<file path="config.mk">
export PLATFORM = ihp-sg13g2
export DESIGN_NAME = wb_queue
export DESIGN_NICKNAME = d
export VERILOG_FILES = /design/src/rtl/mips_pkg.sv /design/src/rtl/wb_fwd_lookup.sv /design/src/rtl/wb_queue.sv
export SDC_FILE = /design/constraint.sdc
export NUM_CORES = 1
export LEC_CHECK = 0
export BUFFER_PORTS_ARGS = -buffer_cell sg13g2_buf_2
export CAP_MARGIN = 20
export CORE_ASPECT_RATIO = 1.5
export CORE_UTILIZATION = 30
export DETAILED_ROUTE_END_ITERATION = 6
export PLACE_DENSITY = 0.46
export SKIP_CTS_REPAIR_TIMING = 1
export SLEW_MARGIN = 5
export SYNTH_ARGS = -nofsm -noshare
export SYNTH_HDL_FRONTEND = slang
export SYNTH_SLANG_ARGS = --single-unit
</file>
<file path="constraint.sdc">
create_clock -name Clk -period 3.7 [get_ports Clk]
set_clock_uncertainty 0.15 [all_clocks]
set_input_delay 0.74 -clock Clk [delete_from_list [all_inputs] [get_ports Clk]]
set_output_delay 0.74 -clock Clk [all_outputs]
set_load 0.02 [all_outputs]
</file>
<file path="src/rtl/mips_pkg.sv">
// Shared datapath widths and write-back source encoding for the MIPS pipeline.
package mips_pkg;

    localparam int unsigned DATA_WIDTH    = 32;
    localparam int unsigned ADDRESS_WIDTH = 5;
    localparam logic [ADDRESS_WIDTH-1:0] ZERO_REG = '0;

    typedef enum logic [1:0] {
        SRC_NONE,
        SRC_MEM,
        SRC_ALU
    } wb_src_e;

endpackage

</file>
<file path="src/rtl/wb_fwd_lookup.sv">
// Youngest-match search over the pending-write entries for operand forwarding.
module wb_fwd_lookup #(
    parameter int unsigned DATA_WIDTH    = mips_pkg::DATA_WIDTH,
    parameter int unsigned ADDRESS_WIDTH = mips_pkg::ADDRESS_WIDTH,
    parameter int unsigned DEPTH         = 4,
    localparam int unsigned PTR_W        = $clog2(DEPTH)
) (
    input  logic [DEPTH-1:0]                    valid_i,
    input  logic [DEPTH-1:0][ADDRESS_WIDTH-1:0] addr_i,
    input  logic [DEPTH-1:0][DATA_WIDTH-1:0]    data_i,
    input  logic [PTR_W-1:0]                    head_i,
    input  logic [ADDRESS_WIDTH-1:0]            ra_i,
    output logic                                hit_o,
    output logic [DATA_WIDTH-1:0]               data_o
);
    import mips_pkg::*;

    logic [PTR_W-1:0] idx;

    // Walk from oldest (head) to youngest so the last match wins.
    always_comb begin
        hit_o  = 1'b0;
        data_o = '0;
        idx    = '0;
        for (int unsigned k = 0; k < DEPTH; k++) begin
            idx = head_i + PTR_W'(k);
            if (valid_i[idx] && (addr_i[idx] == ra_i) &&
                (ra_i != ADDRESS_WIDTH'(ZERO_REG))) begin
                hit_o  = 1'b1;
                data_o = data_i[idx];
            end
        end
    end

endmodule

</file>
<file path="src/rtl/wb_queue.sv">
// Write-back queue: merges MEM and ALU results in order into one register-file write port.
module wb_queue #(
    parameter int unsigned DATA_WIDTH    = mips_pkg::DATA_WIDTH,
    parameter int unsigned ADDRESS_WIDTH = mips_pkg::ADDRESS_WIDTH,
    parameter int unsigned DEPTH         = 4
) (
    input  logic                     Clk,
    input  logic                     Rst_n,
    input  logic                     MemValid,
    output logic                     MemReady,
    input  logic [ADDRESS_WIDTH-1:0] MemRW,
    input  logic [DATA_WIDTH-1:0]    MemData,
    input  logic                     AluValid,
    output logic                     AluReady,
    input  logic [ADDRESS_WIDTH-1:0] AluRW,
    input  logic [DATA_WIDTH-1:0]    AluData,
    input  logic                     WbStall,
    output logic                     RegWr,
    output logic [ADDRESS_WIDTH-1:0] RW,
    output logic [DATA_WIDTH-1:0]    BusW,
    input  logic [ADDRESS_WIDTH-1:0] FwdRA,
    output logic                     FwdHit,
    output logic [DATA_WIDTH-1:0]    FwdData,
    output logic [$clog2(DEPTH):0]   Count
);
    import mips_pkg::*;

    localparam int unsigned PTR_W = $clog2(DEPTH);
    localparam int unsigned CNT_W = PTR_W + 1;

    logic [DEPTH-1:0][ADDRESS_WIDTH-1:0] addr_q, addr_d;
    logic [DEPTH-1:0][DATA_WIDTH-1:0]    data_q, data_d;
    logic [PTR_W-1:0]                    rd_ptr_q, rd_ptr_d;
    logic [PTR_W-1:0]                    wr_ptr_q, wr_ptr_d;
    logic [CNT_W-1:0]                    count_q, count_d;

    logic [DEPTH-1:0]         valid;
    logic [PTR_W-1:0]         offset;
    wb_src_e                  src;
    logic [ADDRESS_WIDTH-1:0] push_addr;
    logic [DATA_WIDTH-1:0]    push_data;
    logic                     push;
    logic                     pop;
    logic                     mem_ready;
    logic                     alu_ready;

    // Ready is deliberately not pop-aware: a full queue refuses even while draining.
    always_comb begin
        mem_ready = count_q < CNT_W'(DEPTH);
        alu_ready = mem_ready && !MemValid;
        src       = SRC_NONE;
        if (MemValid && mem_ready) begin
            src = SRC_MEM;
        end else if (AluValid && alu_ready) begin
            src = SRC_ALU;
        end
        push_addr = '0;
        push_data = '0;
        case (src)
            SRC_MEM: begin
                push_addr = MemRW;
                push_data = MemData;
            end
            SRC_ALU: begin
                push_addr = AluRW;
                push_data = AluData;
            end
            default: ;
        endcase
        push = (src != SRC_NONE) && (push_addr != ADDRESS_WIDTH'(ZERO_REG));
        pop  = (count_q != '0) && !WbStall;
    end

    always_comb begin
        addr_d   = addr_q;
        data_d   = data_q;
        rd_ptr_d = rd_ptr_q;
        wr_ptr_d = wr_ptr_q;
        count_d  = count_q;
        if (push) begin
            addr_d[wr_ptr_q] = push_addr;
            data_d[wr_ptr_q] = push_data;
            wr_ptr_d         = wr_ptr_q + PTR_W'(1);
        end
        if (pop) begin
            rd_ptr_d = rd_ptr_q + PTR_W'(1);
        end
        case ({push, pop})
            2'b10:   count_d = count_q + CNT_W'(1);
            2'b01:   count_d = count_q - CNT_W'(1);
            default: ;
        endcase
    end

    // An entry is live when its distance from the head is below the count.
    always_comb begin
        valid  = '0;
        offset = '0;
        for (int unsigned i = 0; i < DEPTH; i++) begin
            offset   = PTR_W'(i) - rd_ptr_q;
            valid[i] = {1'b0, offset} < count_q;
        end
    end

    always_ff @(posedge Clk or negedge Rst_n) begin
        if (!Rst_n) begin
            addr_q   <= '0;
            data_q   <= '0;
            rd_ptr_q <= '0;
            wr_ptr_q <= '0;
            count_q  <= '0;
        end else begin
            addr_q   <= addr_d;
            data_q   <= data_d;
            rd_ptr_q <= rd_ptr_d;
            wr_ptr_q <= wr_ptr_d;
            count_q  <= count_d;
        end
    end

    wb_fwd_lookup #(
        .DATA_WIDTH   (DATA_WIDTH),
        .ADDRESS_WIDTH(ADDRESS_WIDTH),
        .DEPTH        (DEPTH)
    ) u_fwd_lookup (
        .valid_i(valid),
        .addr_i (addr_q),
        .data_i (data_q),
        .head_i (rd_ptr_q),
        .ra_i   (FwdRA),
        .hit_o  (FwdHit),
        .data_o (FwdData)
    );

    assign MemReady = mem_ready;
    assign AluReady = alu_ready;
    assign RegWr    = pop;
    assign RW       = (count_q != '0) ? addr_q[rd_ptr_q] : '0;
    assign BusW     = (count_q != '0) ? data_q[rd_ptr_q] : '0;
    assign Count    = count_q;

endmodule
</file>
==> flow_summary.toml, run 1 <==
[clock_network]
clk_pin_slew_worst_setup_hold_paths_ns = 0.02
htree_levels = 5
cts_num_sinks = 155
worstSkewPairLatency_ns = 0.29
tritoncts.num_buffers = 49
cell_at_the_root_of_the_clock_tree = "buf_16"
clock_tree.buffer_depth = 3
tritoncts = "built"

[critical_path]
crit_end = "FwdData[10]"
r2r-end = "data_q[112]"
rrSetupSlack_ns = 1.23
crit_path_start_kind = "flip-flop"
critical_path_class = "flip-flop to output pin"
ff2ff_path_depth = 8
crit_path_max_fanout = 8
worstPathArrival_ns = 2.47
crit_start = "rd_ptr_q[1]"
crit_required_ns = 2.81
end_kind = "output pin"
reg2reg_from = "Count[2]"

[power]
p_clk_frac = 0.241
intPower_mw = 7.59
max-vdd-ir-drop_uv = 4230
share_comb_of_total_power = 0.415
pwr_density_cell_nw_per_um2 = 429
swShare = 0.305
power_switching_mw = 3.34
pwr-share-seq = 0.344
leak_pwr_nw = 3080

[global_route]
grt_use_total = 0.0748
grt_start_max_net_pins = 17
grt_first_pass_wirelength_mm = 78.9
first_global_vias = 10500
grt_overflow_total = 0
antenna_violations_before_repair = 0

[yosys]
synth.area.mux_share = 0.292
synth_largest_area_cell = "dfrbpq_1"
yosysWarningCount = 1
synth_simple_gate_area_share = 0.163
cells_after_synthesis = 1214
synth_fp_nets = 1298
synth_comb_area_leader = "multiplexers"
synth_xor_xnor_area_share = 0.0139
syn_avg_cell_area_um2 = 18.1
synth.ff_latch_count = 155
share_of_the_yosys_chip_area_belonging_to_registers = 0.346
synth.area.top_cells = "dfrbpq_1 (35%), mux2_1 (20%), mux4_1 (9.0%), a21o_1 (5.9%), nor3_1 (4.1%)"
synth_compound_gate_area_share = 0.0908
area_fraction_of_the_dominant_cell_type_after_synthesis = 0.346
syn-cell-area_um2 = 22000
post_synth_num_cell_types = 29

[worst_hold_path]
hold_path_class = "flip-flop to flip-flop"
whs_path_depth = 1

[finish]
antenna_cells_inserted = 0
final_cell_count_no_fill = 1499
area.growth.synth_to_final_pct = 16.1
num-nets-final = 1580
post_route_cells_drive_above_1_share = 0.170
layout.area.seq_um2 = 7600
finish.instance_area_um2 = 25500
total_area_of_multi_input_combinational_cells_um2 = 12300
layout.filler_cells = 4668

[route]
via_count = 9615
routedLengthmetal2_mm = 27.3
ant_nets = 0
postRouteWirelength_mm = 53.1
drc_errors = 0
drt_iter0_markers = 444
first_pass_iters = 5
wl_per_cell_um = 35.4
route.detailed.vias_per_inst = 6.41
routed-wl-metal4_mm = 1.09
metal3RoutedLength_mm = 24.7

[sta]
slew_headroom = 0.809
maxSlewViolCount = 0
grt_setup_unrepaired = "no"
achievable-frequency_mhz = 297
tns_ns = 0
setup_violations = 0
post-route-worst-setup-slack_ns = 0.337
number_of_max_fanout_violations_in_the_final_report = 1
final.period_utilization = 0.909
finalWorstPathRequiredPeriod_ns = 3.36
worstMarginPinSlew_ns = 0.478
timing_hold_violations_final = 0

[floorplanning]
placementRows = 87
ioPinCount = 160
floorplan.die.width_um = 256
die-area_um2 = 93800
die_height_um = 366
core_um2 = 72500
start_util = 0.303
floorplan.tapcells = 0

[placement]
io_buffers = 159
gp_congestion = 0.512
estimated_wirelength_of_the_detail_placed_design_mm = 41.5
place_ws_ns = 0.311
placedCellCount = 1443
place_area_um2 = 23200

[run_status]
run_status = "finished with violations"
failed_checks = "max-fanout violations"

[flow_run]
drv.max_cap_violation_count = 0
[metrics by stage]
step                       util  hold WS, ns  power (mW)
after global routing      0.352        0.187        11.5
final                     0.352        0.175        10.9
after CTS                 0.351        0.176        11.0
after floorplan               -        0.150        7.26
after detailed placement  0.320        0.170        8.35
after global placement    0.320        0.164        8.31
[layout by cell type (no fill, tap or decap)]
| cell | count |
|---|---|
| and2_1 | 40 |
| nor4_2 | 2 |
| nand2b_1 | 32 |
| nor2b_1 | 41 |
| or3_1 | 33 |
| xor2_1 | 1 |
| a221oi_1 | 2 |
| or2_1 | 4 |
| buf_8 | 6 |
| xnor2_1 | 20 |
| a21o_1 | 102 |
| nand4_1 | 5 |
| mux4_1 | 52 |
| nand3_1 | 5 |
| o21ai_1 | 36 |
| nor3_1 | 99 |
| buf_4 | 4 |
| nor2_1 | 40 |
| nor3_2 | 4 |
| buf_16 | 49 |
| nor2_2 | 3 |
| inv_1 | 74 |
| a21oi_1 | 38 |
| and3_1 | 31 |
| dfrbpq_1 | 153 |
| dfrbpq_2 | 2 |
| buf_1 | 153 |
| mux2_1 | 244 |
| nand2_1 | 39 |
| buf_2 | 185 |
[metal layers]
| metal | part of all wire | up-vias | global-route usage |
|---|---|---|---|
| Metal1 | - | 5028 | - |
| Metal2 | 0.51 | 4477 | 0.176 |
| Metal3 | 0.47 | 110 | 0.126 |
| Metal4 | 0.021 | 0 | 0.00184 |
| Metal5 | 0 | - | 0 |
[how the worst min path moves through the flow]
stage                      startpoint     endpoint
after floorplan           wr_ptr_q[0]  wr_ptr_q[0]
after global placement    wr_ptr_q[0]  wr_ptr_q[0]
after detailed placement  wr_ptr_q[0]  wr_ptr_q[0]
after CTS                 wr_ptr_q[0]  wr_ptr_q[0]
after global routing        data_q[4]    data_q[4]
final                      data_q[56]   data_q[56]
[final cells by class]
| class | instances | share of cell area |
|---|---|---|
| inverter | 69 | 0.0147 |
| sequential | 155 | 0.298 |
| clock buffer | 49 | 0.0871 |
| timing repair buffer | 348 | 0.117 |
| clock inverter | 5 | 0.00107 |
| multi-input combinational | 873 | 0.482 |
[state kept, by name, summed over array words and instances (netlist names)]
signal    flops
data_q      128
Count         3
wr_ptr_q      2
addr_q       20
rd_ptr_q      2
[power groups by stage]
stage | Combinational (mW) | Clock [mW] | Sequential (mW)
6_report | 4.54 | 2.64 | 3.76
5_1_grt | 4.96 | 2.74 | 3.84
4_1_cts | 4.59 | 2.67 | 3.76
3_5_place_dp | 4.57 | 0 | 3.78
3_3_place_gp | 4.55 | 0 | 3.76
2_1_floorplan | 3.65 | 0 | 3.61
[Yosys cell counts]
library cell  instances
nor2_1               41
buf_1                29
nor3_1               99
buf_8                33
buf_2                31
or2_1                 4
mux2_1              244
inv_1                69
nor2_2                2
dfrbpq_1            155
and2_1               40
nor4_2                2
xor2_1                1
a221oi_1              2
or3_1                33
nand4_1               5
and3_1               31
nand3_1               5
a21o_1              102
a21oi_1              38
nor3_2                4
o21ai_1              36
nand2_1              39
nand2b_1             32
nor2b_1              41
xnor2_1              20
mux4_1               52
buf_4                21
buf_16                3
[worst max-delay path: stages (launching register included)]
cell	delay, ns
dfrbpq_2	0.25
buf_2	0.17
buf_1	0.20
buf_1	0.20
buf_1	0.19
buf_1	0.19
buf_1	0.19
mux2_1	0.15
nor2_1	0.04
or3_1	0.16
nor3_1	0.09
mux2_1	0.13
a21o_1	0.10
buf_2	0.10
[kinds of logic (layout without fill, tap and decap cells)]
logic type             Yosys count  count (layout)
multiplexers                   296             296
buffers and inverters          186             471
flip-flops                     155             155
AND/OR/NAND/NOR                378             378
AO/OA/AOI/OAI                  178             178
XOR/XNOR                        21              21
No activity file was read; power rests on OpenSTA's default activity.
==> inputs of run 2 (changes only) <==
- CORE_ASPECT_RATIO: 1.5 -> not set
- PLACE_DENSITY: 0.46 -> not set
==> flow_summary.toml, run 2 (synthesis gave the netlist of run 1 again) <==
[route]
routed-wl-metal4_um = 782
drt_iter0_markers = 550
postRouteWirelength_mm = 50.5
route.detailed.vias_per_inst = 6.53
wl_per_cell_um = 33.7
topRoutingLayerUsed = "Metal4"
drc_errors = 0
routedLengthmetal2_mm = 26.9
ant_nets = 0
first_pass_iters = 4
via_count = 9787
metal3RoutedLength_mm = 22.8

[clock_network]
clk_pin_slew_worst_setup_hold_paths_ns = 0.03
cell_at_the_root_of_the_clock_tree = "buf_8"
cts_num_sinks = 155
worstSkewPairLatency_ns = 0.37
tritoncts = "built"
clock_tree.buffer_depth = 3
htree_levels = 5
tritoncts.num_buffers = 49

[critical_path]
reg2reg_from = "Count[2]"
crit_path_max_fanout = 8
end_kind = "output pin"
worstPathArrival_ns = 2.56
critical_path_class = "flip-flop to output pin"
crit_required_ns = 2.81
crit_path_start_kind = "flip-flop"
rrSetupSlack_ns = 1.34
crit_end = "FwdData[24]"
crit_start = "rd_ptr_q[0]"
ff2ff_path_depth = 9
r2r-end = "data_q[15]"

[floorplanning]
floorplan.die.width_um = 306
die_height_um = 306
die-area_um2 = 93400
floorplan.tapcells = 0
core_um2 = 72500
placementRows = 71
ioPinCount = 160
start_util = 0.303

[global_route]
grt_overflow_total = 0
antenna_violations_before_repair = 0
grt_use_total = 0.0705
grt_start_max_net_pins = 17
grt_first_pass_wirelength_mm = 76.6
first_global_vias = 10400

[power]
leak_pwr_nw = 3120
fin_total_pwr_mw = 10.2
pwr_density_cell_nw_per_um2 = 411
max-vdd-ir-drop_uv = 5460

[placement]
gp_congestion = 0.511
place_ws_ns = 0.381
estimated_wirelength_of_the_detail_placed_design_mm = 40.0
io_buffers = 159

[finish]
post_route_cells_drive_above_1_share = 0.168
biggest_register = "data_q"
layout.filler_cells = 4649
antenna_cells_inserted = 0
area.growth.synth_to_final_pct = 12.9
largest_register_ff_count = 128
layout_commonest_cell = "mux2_1"
most-common-layout-cells = "mux2_1 (244), buf_2 (179), dfrbpq_1 (155), buf_1 (153), a21o_1 (102)"
num-nets-final = 1579

[sta]
number_of_max_fanout_violations_in_the_final_report = 1
finalWorstPathRequiredPeriod_ns = 3.45
fin_hold_ws_ns = 0.175
post-route-worst-setup-slack_ns = 0.252
final.period_utilization = 0.932
worstMarginPinSlew_ns = 0.459
achievable-frequency_mhz = 290
maxSlewViolCount = 0
slew_headroom = 0.817
timing_hold_violations_final = 0
setup_violations = 0
grt_setup_unrepaired = "no"

[flow_run]
drv.max_cap_violation_count = 0

[run_status]
run_status = "finished with violations"
failed_checks = "max-fanout violations"

[worst_hold_path]
hold_path_class = "flip-flop to flip-flop"
run 2: critical path: stages (launching register included):
cell	delay, ns
dfrbpq_1	0.26
buf_2	0.23
mux4_1	0.29
xnor2_1	0.13
nand4_1	0.30
buf_1	0.25
buf_1	0.19
nor3_1	0.16
mux4_1	0.20
a21o_1	0.08
buf_2	0.10
run 2: how the worst min path moves through the flow:
stage,start,to,slack (ns),cells past startpoint
2_1_floorplan,wr_ptr_q[0],wr_ptr_q[0],0.15,1
3_3_place_gp,wr_ptr_q[0],wr_ptr_q[0],0.17,1
3_5_place_dp,data_q[98],data_q[98],0.17,1
4_1_cts,data_q[98],data_q[98],0.18,1
5_1_grt,data_q[98],data_q[98],0.19,1
6_report,data_q[98],data_q[98],0.18,1
run 2: area by class of cell:
type / instances / area [um2] / area share
Clock inverter: 5 / 27.2 / 0.00110
Sequential cell: 155 / 7590 / 0.306
Inverter: 69 / 376 / 0.0151
Multi-Input combinational cell: 873 / 12300 / 0.495
Timing Repair Buffer: 347 / 3020 / 0.122
Clock buffer: 49 / 1500 / 0.0606
run 2: routing by layer:
metal   GRT usage  vias to the layer above
Metal5          0                        -
Metal4    0.00105                        0
Metal3      0.116                      154
Metal2      0.170                     4604
Metal1          -                     5029
run 2: report_power, final:
part           total, mW  switching, mW  internal [mW]
clock               1.90          0.608           1.29
sequential          3.76          0.428           3.33
combinational       4.55           2.20           2.35
run 2: through the flow:
step                 util  setup TNS, ns  std cells  area [um2]
CTS                 0.342         -0.346       1496       24800
global placement    0.321              0       1442       23300
global route        0.342              0       1498       24800
detailed placement  0.321              0       1442       23300
finish              0.342              0       1498       24800
floorplan               -              0       1214       22000
